--- src/rtl/fir_pkg.sv ---
// Shared definitions for the serial-arithmetic FIR front end.
//   FIR_BITS       : default sample / FIR data width
//   feeder_state_e : handshake state of the sample feeder
package fir_pkg;

  localparam int unsigned FIR_BITS = 12;

  typedef enum logic {
    FEED_IDLE = 1'b0,
    FEED_BUSY = 1'b1
  } feeder_state_e;

endpackage

--- src/rtl/sample_fifo.sv ---
// Synchronous sample FIFO, DEPTH a power of two.
// Ports:
//   clk, rst   : clock, synchronous active-high reset
//   push, din  : write request and data; ignored when full unless pop is accepted the same cycle
//   pop, dout  : read request (ignored when empty) and head-of-queue data (combinational)
//   full, empty: occupancy flags
//   level      : occupancy 0..DEPTH
module sample_fifo #(
  parameter int unsigned BITS  = 12,
  parameter int unsigned DEPTH = 4
) (
  input  logic                   clk,
  input  logic                   rst,
  input  logic                   push,
  input  logic                   pop,
  input  logic [BITS-1:0]        din,
  output logic [BITS-1:0]        dout,
  output logic                   full,
  output logic                   empty,
  output logic [$clog2(DEPTH):0] level
);

  localparam int unsigned PTR_W = $clog2(DEPTH);
  localparam int unsigned LVL_W = PTR_W + 1;

  logic [BITS-1:0]  mem_q [DEPTH];
  logic [PTR_W-1:0] wr_ptr_q;
  logic [PTR_W-1:0] rd_ptr_q;
  logic [LVL_W-1:0] level_q;
  logic             do_push;
  logic             do_pop;

  assign empty   = (level_q == '0);
  assign full    = (level_q == LVL_W'(DEPTH));
  assign do_pop  = pop & ~empty;
  // A pop in the same cycle frees the slot a full FIFO needs for the push.
  assign do_push = push & (~full | do_pop);

  // Pointers wrap naturally because DEPTH is a power of two.
  always_ff @(posedge clk) begin
    if (rst) begin
      wr_ptr_q <= '0;
      rd_ptr_q <= '0;
      level_q  <= '0;
    end else begin
      if (do_push) wr_ptr_q <= wr_ptr_q + PTR_W'(1);
      if (do_pop)  rd_ptr_q <= rd_ptr_q + PTR_W'(1);
      level_q <= level_q + LVL_W'(do_push) - LVL_W'(do_pop);
    end
  end

  // Storage needs no reset: it is only read through a non-empty head.
  always_ff @(posedge clk) begin
    if (do_push) mem_q[wr_ptr_q] <= din;
  end

  assign dout  = mem_q[rd_ptr_q];
  assign level = level_q;

endmodule

--- src/rtl/fir_sample_feeder.sv ---
// Upstream feeder for the serial-arithmetic FIR: deserialises an MSB-first
// bit stream into BITS-bit words, queues them, and hands them to the FIR one
// at a time with a start/done handshake.
// Ports:
//   clk, rst              : clock, synchronous active-high reset
//   enable                : gates new fir_start only; capture and queueing continue
//   s_frame/s_valid/s_data: serial input; a bit is taken when s_frame & s_valid
//   fir_start, fir_x      : 1-cycle start pulse and the held sample
//   fir_done              : 1-cycle completion pulse from the FIR
//   fifo_level            : queue occupancy
//   overflow/frame_err/timeout_err : sticky status, cleared by clr_err
module fir_sample_feeder
  import fir_pkg::*;
#(
  parameter int unsigned BITS         = FIR_BITS,
  parameter int unsigned FIFO_DEPTH   = 4,
  parameter int unsigned TWOS_IN      = 0,
  parameter int unsigned DONE_TIMEOUT = 255
) (
  input  logic                        clk,
  input  logic                        rst,
  input  logic                        enable,
  input  logic                        s_frame,
  input  logic                        s_valid,
  input  logic                        s_data,
  output logic                        fir_start,
  output logic [BITS-1:0]             fir_x,
  input  logic                        fir_done,
  output logic [$clog2(FIFO_DEPTH):0] fifo_level,
  output logic                        overflow,
  output logic                        frame_err,
  output logic                        timeout_err,
  input  logic                        clr_err
);

  localparam int unsigned CNT_W = $clog2(BITS);
  localparam int unsigned TO_W  = $clog2(DONE_TIMEOUT + 1);

  // ---------------- deserialiser ----------------
  logic [CNT_W-1:0] bit_cnt_q, bit_cnt_d;
  logic [BITS-1:0]  shift_q, shift_d;
  logic [BITS-1:0]  word_raw_c;
  logic [BITS-1:0]  word_c;
  logic             push_c;
  logic             frame_set_c;

  // Completed word = shifted history plus the bit arriving this cycle.
  always_comb begin
    bit_cnt_d   = bit_cnt_q;
    shift_d     = shift_q;
    push_c      = 1'b0;
    frame_set_c = 1'b0;
    word_raw_c  = {shift_q[BITS-2:0], s_data};
    word_c      = word_raw_c;
    if (TWOS_IN != 0) word_c[BITS-1] = ~word_raw_c[BITS-1];
    if (!s_frame) begin
      frame_set_c = (bit_cnt_q != '0);
      bit_cnt_d   = '0;
      shift_d     = '0;
    end else if (s_valid) begin
      shift_d = word_raw_c;
      if (bit_cnt_q == CNT_W'(BITS - 1)) begin
        push_c    = 1'b1;
        bit_cnt_d = '0;
      end else begin
        bit_cnt_d = bit_cnt_q + CNT_W'(1);
      end
    end
  end

  always_ff @(posedge clk) begin
    if (rst) begin
      bit_cnt_q <= '0;
      shift_q   <= '0;
    end else begin
      bit_cnt_q <= bit_cnt_d;
      shift_q   <= shift_d;
    end
  end

  // ---------------- sample queue ----------------
  logic [BITS-1:0] fifo_dout;
  logic            fifo_full;
  logic            fifo_empty;
  logic            pop_c;

  sample_fifo #(
    .BITS  (BITS),
    .DEPTH (FIFO_DEPTH)
  ) u_fifo (
    .clk   (clk),
    .rst   (rst),
    .push  (push_c),
    .pop   (pop_c),
    .din   (word_c),
    .dout  (fifo_dout),
    .full  (fifo_full),
    .empty (fifo_empty),
    .level (fifo_level)
  );

  // ---------------- handshake FSM ----------------
  feeder_state_e   state_q;
  logic [TO_W-1:0] to_cnt_q;
  logic            start_q;
  logic [BITS-1:0] x_q;
  logic            to_set_c;

  assign pop_c    = (state_q == FEED_IDLE) & enable & ~fifo_empty;
  // to_cnt_q holds (BUSY cycles elapsed - 1); done in the expiry cycle wins.
  assign to_set_c = (state_q == FEED_BUSY) & ~fir_done &
                    (to_cnt_q == TO_W'(DONE_TIMEOUT - 1));

  always_ff @(posedge clk) begin
    if (rst) begin
      state_q  <= FEED_IDLE;
      to_cnt_q <= '0;
      start_q  <= 1'b0;
      x_q      <= '0;
    end else begin
      start_q <= 1'b0;
      if (state_q == FEED_IDLE) begin
        if (pop_c) begin
          x_q      <= fifo_dout;
          start_q  <= 1'b1;
          to_cnt_q <= '0;
          state_q  <= FEED_BUSY;
        end
      end else begin
        if (fir_done || to_set_c) begin
          state_q <= FEED_IDLE;
        end else begin
          to_cnt_q <= to_cnt_q + TO_W'(1);
        end
      end
    end
  end

  assign fir_start = start_q;
  assign fir_x     = x_q;

  // ---------------- sticky status ----------------
  logic overflow_q, overflow_d;
  logic frame_err_q, frame_err_d;
  logic timeout_q, timeout_d;

  // clr_err wins over a set in the same cycle.
  always_comb begin
    overflow_d  = overflow_q  | (push_c & fifo_full & ~pop_c);
    frame_err_d = frame_err_q | frame_set_c;
    timeout_d   = timeout_q   | to_set_c;
    if (clr_err) begin
      overflow_d  = 1'b0;
      frame_err_d = 1'b0;
      timeout_d   = 1'b0;
    end
  end

  always_ff @(posedge clk) begin
    if (rst) begin
      overflow_q  <= 1'b0;
      frame_err_q <= 1'b0;
      timeout_q   <= 1'b0;
    end else begin
      overflow_q  <= overflow_d;
      frame_err_q <= frame_err_d;
      timeout_q   <= timeout_d;
    end
  end

  assign overflow    = overflow_q;
  assign frame_err   = frame_err_q;
  assign timeout_err = timeout_q;

endmodule

--- config.mk ---
export PLATFORM = ihp-sg13g2
export DESIGN_NAME = fir_sample_feeder
export DESIGN_NICKNAME = d
export VERILOG_FILES = /design/src/rtl/fir_pkg.sv /design/src/rtl/sample_fifo.sv /design/src/rtl/fir_sample_feeder.sv
export SDC_FILE = /design/constraint.sdc
export NUM_CORES = 1
export LEC_CHECK = 0
export ABC_AREA = 1
export BUFFER_PORTS_ARGS = -buffer_cell sg13g2_buf_1
export CORE_MARGIN = 20
export CORE_UTILIZATION = 54
export DETAILED_ROUTE_END_ITERATION = 8
export GPL_TIMING_DRIVEN = 0
export HOLD_SLACK_MARGIN = 0.08
export PLACE_DENSITY_LB_ADDON = 0.1
export SLEW_MARGIN = 0
export SYNTH_ARGS = -nofsm -noshare
export SYNTH_HDL_FRONTEND = slang
export SYNTH_SLANG_ARGS = --single-unit
--- constraint.sdc ---
create_clock -name clk -period 1.2 [get_ports clk]
set_input_delay 0.24 -clock clk [delete_from_list [all_inputs] [get_ports clk]]
set_output_delay 0.24 -clock clk [all_outputs]
set_load 0.01 [all_outputs]
==> flow_summary.ini, run 1 <==
[synthesis]
yosysSeqAreaShare = 0.5526
synth.avg_cell_area_um2 = 15.66
ys_seq_elements = 95
synthCells = 538
ys_warn_count = 1
yosysUniqueCellTypes = 24
synth_common_cells = nand2_1, dfrbpq_1, nand2_2
synth_top_area_share = 0.5526
synth_most_common_cell = nand2_1
synth_area_um2 = 8422
yosys_most_used_dff = dfrbpq_1
yosys.area.top_type = dfrbpq_1
synth_area_leaders = dfrbpq_1, nand2_1, nand2_2, a21oi_1, o21ai_1

[grt]
grt_use_total = 0.07627
antenna_found_initial = 0
grt_max_degree = 17
grt_first_pass_wirelength_um = 23580
grt-ovfl-total = 0
grt_pass1_vias = 3911

[clock_tree]
htree_levels = 4
clock_latency_ps = 340
clk_pin_slew_ps = 40
root_buffer = buf_4
cts_sinks = 95
ctsLongestPathBuffers = 2
cts_tree = built
numCtsBuffers = 17

[drt]
drt_wl_total_um = 15180
wire_per_inst_um = 20.05
avgViaCountPerCell = 5.173
drtPass1Iterations = 5
drt_iter0_drc = 175
drtAntennaViolNets = 0
drc = 0
via_count = 3916

[worst_setup_path]
worstSetupPathType = reg2reg
startpoint_type = register
endpoint_kind = register
path_max_fanout = 6
critPathRequiredTime_ps = 1420
cp.arrival_ps = 1410

[timing]
timing_hold_violations_final = 0
worst_slew_pin_slew_ps = 210.7
drv_slew = 0
fanout_violations = 1
setup_slack_ps = 6.704
max_freq_ghz = 0.8380
setup_viol = 0
period_share = 0.9944
hold_ws_ps = 141.8
max-slew-margin-rel = 0.9160
tns_ps = 0
period_needed_ps = 1193
rsz0062_at_grt = true
finClkSkew_ps = 8.930

[layout]
stdcell_count = 757
multi_input_area_um2 = 3358
n_antenna_cell = 0
drive_gt1_frac = 0.2312
fillers = 721
design_area_um2 = 10710
seq_area_um2 = 4665
fin_nets = 766
syn2layout_area_growth_pct = 27.16

[outcome]
violations = max-fanout violations
status = finished, violations left

[floorplan]
fp.dieW_um = 164.9
core_area_um2 = 15040
num_rows = 32
die_h_um = 164.9
nWellTaps = 0
dieArea_um2 = 27190
initial_core_util = 0.5601
pin_count = 27

[placed_design]
place_inst = 679
port_buffers = 26
place.gp.congestion = 0.4662
dpl.hpwl_um = 10970
placed_area_um2 = 9446
dp_slack_ps = -449.1

[hold_path]
hold_class = in2reg

[pwr]
peakVddDrop_v = 0.01592
power_density_nw_per_um2 = 577.3
leakagePower_nw = 326.8

[run]
max_cap_violations = 0
==> worst paths after layout <==
check	start	end	slack (ps)	cells after the start
setup reg to reg	bit_cnt_q[0]	u_fifo.mem_q[0][3]	7	12
hold reg to reg	u_fifo.mem_q[3][11]	u_fifo.mem_q[3][11]	290	2
setup / recovery	bit_cnt_q[0]	u_fifo.mem_q[0][3]	7	12
hold / removal	clr_err	timeout_err	140	3
==> cell families (layout without fill, tap and decap cells) <==
group / Yosys count / count (layout) / synth area share
other cells: 1 / 95 / 0.0008617
compound gates: 95 / 95 / 0.1059
flops: 95 / 95 / 0.5526
buf+inv: 72 / 197 / 0.06269
simple gates: 275 / 275 / 0.2779
==> critical path: stages (launching register included) <==
cell      delay (ps)
dfrbpq_2         190
nand2_2           60
nor2b_2           80
nand2_2           80
inv_4             30
nand2_2          100
buf_1            100
nor3_2            90
buf_8            110
buf_16            70
buf_1             80
nand2_2           50
nand2_2           40
==> state kept, by name, indices dropped and copies added (netlist names), 2 cells and up <==
name / cells
u_fifo.wr_ptr_q: 2
u_fifo.rd_ptr_q: 2
fir_x: 12
to_cnt_q: 8
bit_cnt_q: 4
shift_q: 11
u_fifo.level: 3
u_fifo.mem_q: 48
==> report_power, final <==
| part | switching, mW | internal, mW |
|---|---|---|
| sequential | 0.0169 | 4.30 |
| combinational | 0.0817 | 0.0247 |
| clock | 0.754 | 1.01 |
| total | 0.852 | 5.33 |
==> repair_timing <==
| action | in CTS | in global routing |
|---|---|---|
| setup endpoints to repair | 49 | 61 |
| setup buffers | 29 | 33 |
| hold buffers | 0 | 0 |
| pin swaps | 6 | 33 |
| endpoints found under the hold margin | 0 | 0 |
| gates resized for setup | 27 | 62 |
==> final cells by class <==
class | instances | area share
inverters | 49 | 0.02694
clock inverters | 1 | 0.0005082
flip-flops and latches | 95 | 0.4355
tie cells | 95 | 0.06437
multi-input cells | 370 | 0.3136
repair buffers | 108 | 0.09961
plain buffers | 22 | 0.02287
clock buffers | 17 | 0.03659
==> per-stage QoR <==
| stage | util | total power [mW] |
|---|---|---|
| 6_report | 0.7122 | 6.183 |
| 5_1_grt | 0.7122 | 6.343 |
| 4_1_cts | 0.6762 | 6.217 |
| 3_5_place_dp | 0.6281 | 4.453 |
| 3_3_place_gp | 0.6180 | 4.446 |
| 2_1_floorplan | - | 4.421 |
==> layout by cell type, fill, tap and decap left out, types with 12 or more instances in the layout <==
master	netlist	final
a22oi_1	12	12
nand2_1	148	117
o21ai_1	32	32
tiehi	1	95
inv_1	45	44
a21oi_1	49	48
buf_2	8	19
buf_8	4	23
dfrbpq_1	95	89
nand2_2	66	97
buf_1	11	95
nor2_1	27	25
==> routing by layer <==
| metal | wire length (um) | part of all wire | vias up | global-route usage |
|---|---|---|---|---|
| Metal1 | - | - | 2126 | - |
| Metal2 | 8131 | 0.54 | 1706 | 0.1876 |
| Metal3 | 6690 | 0.44 | 84 | 0.1245 |
| Metal4 | 353 | 0.023 | 0 | 0 |
| Metal5 | 0 | 0 | - | 0 |
No activity file was read; power rests on OpenSTA's default activity.
==> run 2: changes to the inputs <==
- GPL_TIMING_DRIVEN: 0 -> not set
==> run 2 against run 1 <==
Net effect:
- the flow still finishes with violations (max-fanout violations)
- design area down 5.3%
- sequential power about the same
- sequential share of layout area up 2.4 points
- maximum frequency up 1.2%
- routed wire length down 10%
- clock-buffer cell count unchanged
- critical endpoint is now u_fifo.mem_q[1][2]
- die area unchanged
==> flow_summary.ini, run 2 (synthesis gave the netlist of run 1 again) <==
[worst_setup_path]
cp.arrival_ps = 1400
endpoint_kind = register
cp-startpoint = bit_cnt_q[2]
crit_buf_inv = 4
worstSetupPathType = reg2reg
critPathRequiredTime_ps = 1420
cp_slowest_stage_delay_ps = 200
regToRegSetupSlack_ps = 20
path_depth = 11
r2r_cells = 11
startpoint_type = register
r2r-start = bit_cnt_q[2]
cp_top_family = simple AND/OR/NAND/NOR gates
crit_chain = inv_4 > nand2_2 > nor2_2 > nand2_2 > inv_4 > nand2_2 > buf_8 > nor3_2 > buf_2 > nand2_2 > nand2_2
path_max_fanout = 4
cp_common_cell = nand2_2
cp_slowest_cell = dfrbpq_2
r2r_end = u_fifo.mem_q[1][2]
endpoint = u_fifo.mem_q[1][2]

[clock_tree]
numCtsBuffers = 17
cts_sinks = 95
clock_latency_ps = 340
hold_buffers = 0
clk_pin_slew_ps = 40
root_buffer = buf_4
ctsLongestPathBuffers = 2
cts_tree = built
htree_levels = 4

[grt]
busiest_layer = Metal2
grt_util_metal2 = 0.1764
grt_util_metal3 = 0.1173
grt-ovfl-total = 0
grt_util_metal4 = 0
grt_pass1_vias = 3772
grt_max_degree = 17
grt_first_pass_wirelength_um = 22410
antenna_found_initial = 0
grt_use_total = 0.07179

[timing]
timing_hold_violations_final = 0
finClkSkew_ps = 3.303
tns_ps = 0
worst_slew_pin_slew_ps = 216.8
setup_viol = 0
max_freq_ghz = 0.8477
rsz0062_at_grt = true
drv_slew = 0
fanout_violations = 1
period_needed_ps = 1180
max-slew-margin-rel = 0.9135
period_share = 0.9830

[drt]
via_count = 3619
wire_per_inst_um = 19.04
drc = 0
drtAntennaViolNets = 0
avgViaCountPerCell = 5.047
drt_iter0_drc = 125
drtPass1Iterations = 4
drt_wl_total_um = 13650

[layout]
final_cell_mix = nand2_1, tiehi, dfrbpq_1, nand2_2, buf_1
syn2layout_area_growth_pct = 20.44
fin_util = 0.6746
design_area_um2 = 10140
regMostFlops = u_fifo.mem_q
drive_gt1_frac = 0.2008
stdcell_count = 717
fin_nets = 726
n_antenna_cell = 0
largest_register_ff_count = 48
mostFrequentLayoutCell = nand2_1

[floorplan]
pin_count = 27
dieArea_um2 = 27190
initial_core_util = 0.5601
core_area_um2 = 15040
num_rows = 32
fp.dieW_um = 164.9
die_h_um = 164.9
nWellTaps = 0

[run]
max_cap_violations = 0

[outcome]
violations = max-fanout violations
status = finished, violations left

[hold_path]
hold_class = in2reg

[pwr]
power_density_nw_per_um2 = 609.0
peakVddDrop_v = 0.01424
leakagePower_nw = 357.9

[placed_design]
placed_area_um2 = 9524
place.gp.congestion = 0.4691
dpl.hpwl_um = 10920
place_inst = 687
port_buffers = 26
run 2: changes by cell type in the layout (fill, tap and decap cells not counted):
cell and change:
nand2_1 +12, nor2_1 +1, a21oi_2 +1, inv_2 -2, inv_1 +2, buf_1 -23
buf_16 -5, buf_8 -2, buf_4 +2, nor2_2 -1, buf_2 -12, a21oi_1 -1
nand2_2 -12
run 2: stage by stage:
step / hold slack, ps / worst slack (ps) / total power, mW
after detailed placement: 279.2 / -41.46 / 4.457
after global routing: 142.5 / -53.18 / 6.346
after global placement: 274.9 / -4.610 / 4.454
after CTS: 131.2 / 26.42 / 6.208
final: 125.2 / 20.36 / 6.178
after floorplan: 265.1 / 88.00 / 4.421
run 2: how the worst min path moves through the flow:
stage                               to               start  cells past startpoint  slack [ps]
finish                       frame_err             clr_err                      3         130
global route                 frame_err             clr_err                      3         140
CTS                          frame_err             clr_err                      3         130
detailed placement  u_fifo.mem_q[2][3]  u_fifo.mem_q[2][3]                      2         280
global placement    u_fifo.mem_q[2][3]  u_fifo.mem_q[2][3]                      2         270
floorplan                  to_cnt_q[5]         to_cnt_q[5]                      2         270
run 2: what timing repair did:
action	4_1_cts	5_1_grt
resized for setup	0	36
endpoints found under the hold margin	0	0
setup buffers	0	14
endpoints found under the setup margin	0	45
run 2: report_power, final:
| part | switching (mW) | internal (mW) |
|---|---|---|
| clock network | 0.750 | 1.01 |
| logic | 0.0792 | 0.0253 |
| registers | 0.0170 | 4.30 |
run 2: layer usage:
metal / vias up / routed length (um)
Metal1: 2052 / -
Metal2: 1520 / 7267
Metal3: 47 / 6166
Metal4: 0 / 218
Metal5: - / 0
run 2: area by class of cell:
class	instances	area, um^2
fill	737	4893
sequential	95	4665
multi-input combinational	370	3317
timing repair buffer	90	791.1
tie	95	689.5
clock buffer	17	391.9
inverter	49	284.9
clock inverter	1	5.443
run 2: worst reg2reg max path, delay by kind of cell (launching register included):
| kind | cells | stage delay, ps |
|---|---|---|
| DFF | 1 | 200 |
| and+or+nand+nor | 7 | 550 |
| buffers and inverters | 4 | 320 |
==> run 3: changes to the inputs <==
- CORE_ASPECT_RATIO: not set -> 0.75
==> run 3 against run 2 <==
Net effect:
- the run still ends with max-fanout violations unresolved
- highest routed layer unchanged
- combinational power is essentially flat
- critical endpoint is now u_fifo.mem_q[3][1]
- worst hold slack better by 66 ps
- critical path depth unchanged
- clock power grew 65%
- routed wire length is 5.8% higher
- non-clock buffer count is 9 lower
- maximum frequency is 1.9% higher
- sequential power is essentially flat
==> flow_summary.ini, run 3 (synthesis gave the netlist of run 1 again) <==
[pwr]
leakagePower_nw = 328.7
power_density_nw_per_um2 = 706.5
peakVddDrop_v = 0.01046

[grt]
grt_max_degree = 17
grt_first_pass_wirelength_um = 22980
grt_pass1_vias = 3776
antenna_found_initial = 0
grt-ovfl-total = 0
grt_use_total = 0.07391

[layout]
drive_gt1_frac = 0.1879
multi_input_area_um2 = 3282
mostFrequentLayoutCell = nand2_1
largest_register_ff_count = 48
fin_nets = 717
n_antenna_cell = 0
syn2layout_area_growth_pct = 23.40
seq_area_um2 = 4659
final_cell_mix = nand2_1, tiehi, dfrbpq_1, nand2_2, buf_1
regMostFlops = u_fifo.mem_q
fillers = 698

[drt]
drt_wl_total_um = 14450
wire_per_inst_um = 20.41
drt_iter0_drc = 112
drtAntennaViolNets = 0
via_count = 3717
drc = 0
avgViaCountPerCell = 5.250
drtPass1Iterations = 4

[worst_setup_path]
cp.arrival_ps = 1340
r2r-start = bit_cnt_q[2]
startpoint_type = register
cp-startpoint = bit_cnt_q[2]
regToRegSetupSlack_ps = 40
critPathRequiredTime_ps = 1380
path_max_fanout = 5
endpoint_kind = register
worstSetupPathType = reg2reg

[timing]
worst_slew_pin_slew_ps = 207.8
timing_hold_violations_final = 0
setup_viol = 0
setup_slack_ps = 42.30
fanout_violations = 1
finClkSkew_ps = 7.775
period_needed_ps = 1158
period_share = 0.9648
drv_slew = 0
max_freq_ghz = 0.8638
rsz0062_at_grt = true
max-slew-margin-rel = 0.9171
hold_ws_ps = 190.9

[placed_design]
port_buffers = 26
dpl.hpwl_um = 11220
place.gp.congestion = 0.4717
dp_slack_ps = -72.04

[clock_tree]
clock_latency_ps = 300
ctsLongestPathBuffers = 2
htree_levels = 4
hold_buffers = 0
cts_tree = built
clk_pin_slew_ps = 30
cts_sinks = 95
root_buffer = buf_8
numCtsBuffers = 17

[outcome]
violations = max-fanout violations
status = finished, violations left

[hold_path]
hp-start = clr_err
hold_class = in2reg

[floorplan]
die_h_um = 148.2
nWellTaps = 0
initial_core_util = 0.5731
num_rows = 27
dieArea_um2 = 27290
fp.dieW_um = 184.2
core_area_um2 = 14700
pin_count = 27

[run]
max_cap_violations = 0
## run 3: changes by cell type in the layout (fill, tap and decap cells not counted), moves of 3 or more
cell / change
buf_1: -10
buf_16: +16
buf_2: +3
buf_4: -4
buf_8: -14
dfrbpq_1: +3
dfrbpq_2: -3
nand2_1: +8
nand2_2: -8
## run 3: power breakdown
part | internal (mW) | switching [mW]
clock network | 2.00 | 0.918
logic | 0.0244 | 0.0794
registers | 4.31 | 0.0184
total | 6.33 | 1.02
## run 3: metal layers
| metal | part of all wire | vias up | routed length [um] | track usage |
|---|---|---|---|---|
| Metal3 | 0.49 | 64 | 7085 | 0.1297 |
| Metal1 | - | 2035 | - | - |
| Metal5 | 0 | - | 0 | 0 |
| Metal2 | 0.49 | 1618 | 7083 | 0.1703 |
| Metal4 | 0.019 | 0 | 278 | 0 |
## run 3: per-stage QoR
stage	TNS (ps)	area (um^2)	utilization	instances	total power [mW]
finish	0	10390	0.7072	708	7.343
global route	-133.1	10390	0.7072	708	7.521
CTS	0	10280	0.6993	702	7.388
detailed placement	-1095	9522	0.6479	684	4.458
global placement	-55.18	9522	0.6479	684	4.454
floorplan	0	9105	-	632	4.421
## run 3: worst max-delay path, cell delays in order, from the launching register on
cell and delay, ps:
dfrbpq_2 190, inv_2 40, nand2_2 50, nor2_2 70
nand2_2 80, inv_4 40, nand2_2 90, buf_2 120
nor3_2 130, buf_2 150, nand2_2 60, nand2_2 30
## run 3: timing repair
item | 4_1_cts | 5_1_grt
setup buffers | 0 | 7
gates resized for setup | 0 | 20
setup endpoints to repair | 0 | 42
## run 3: layout make-up
class / count / area share
clock inverter: 1 / 0.0005237
timing repair buffer: 81 / 0.06983
tie: 95 / 0.06634
clock buffer: 17 / 0.07210
multi-input combinational: 370 / 0.3158
sequential: 95 / 0.4483
inverter: 49 / 0.02706
## run 3: path summary, 6_finish.rpt
| check | to | depth (start not counted) |
|---|---|---|
| worst max-delay path | u_fifo.mem_q[3][1] | 11 |
| worst min-delay path | frame_err | 3 |
| worst max register to register | u_fifo.mem_q[3][1] | 11 |
| worst min register to register | u_fifo.mem_q[1][9] | 2 |
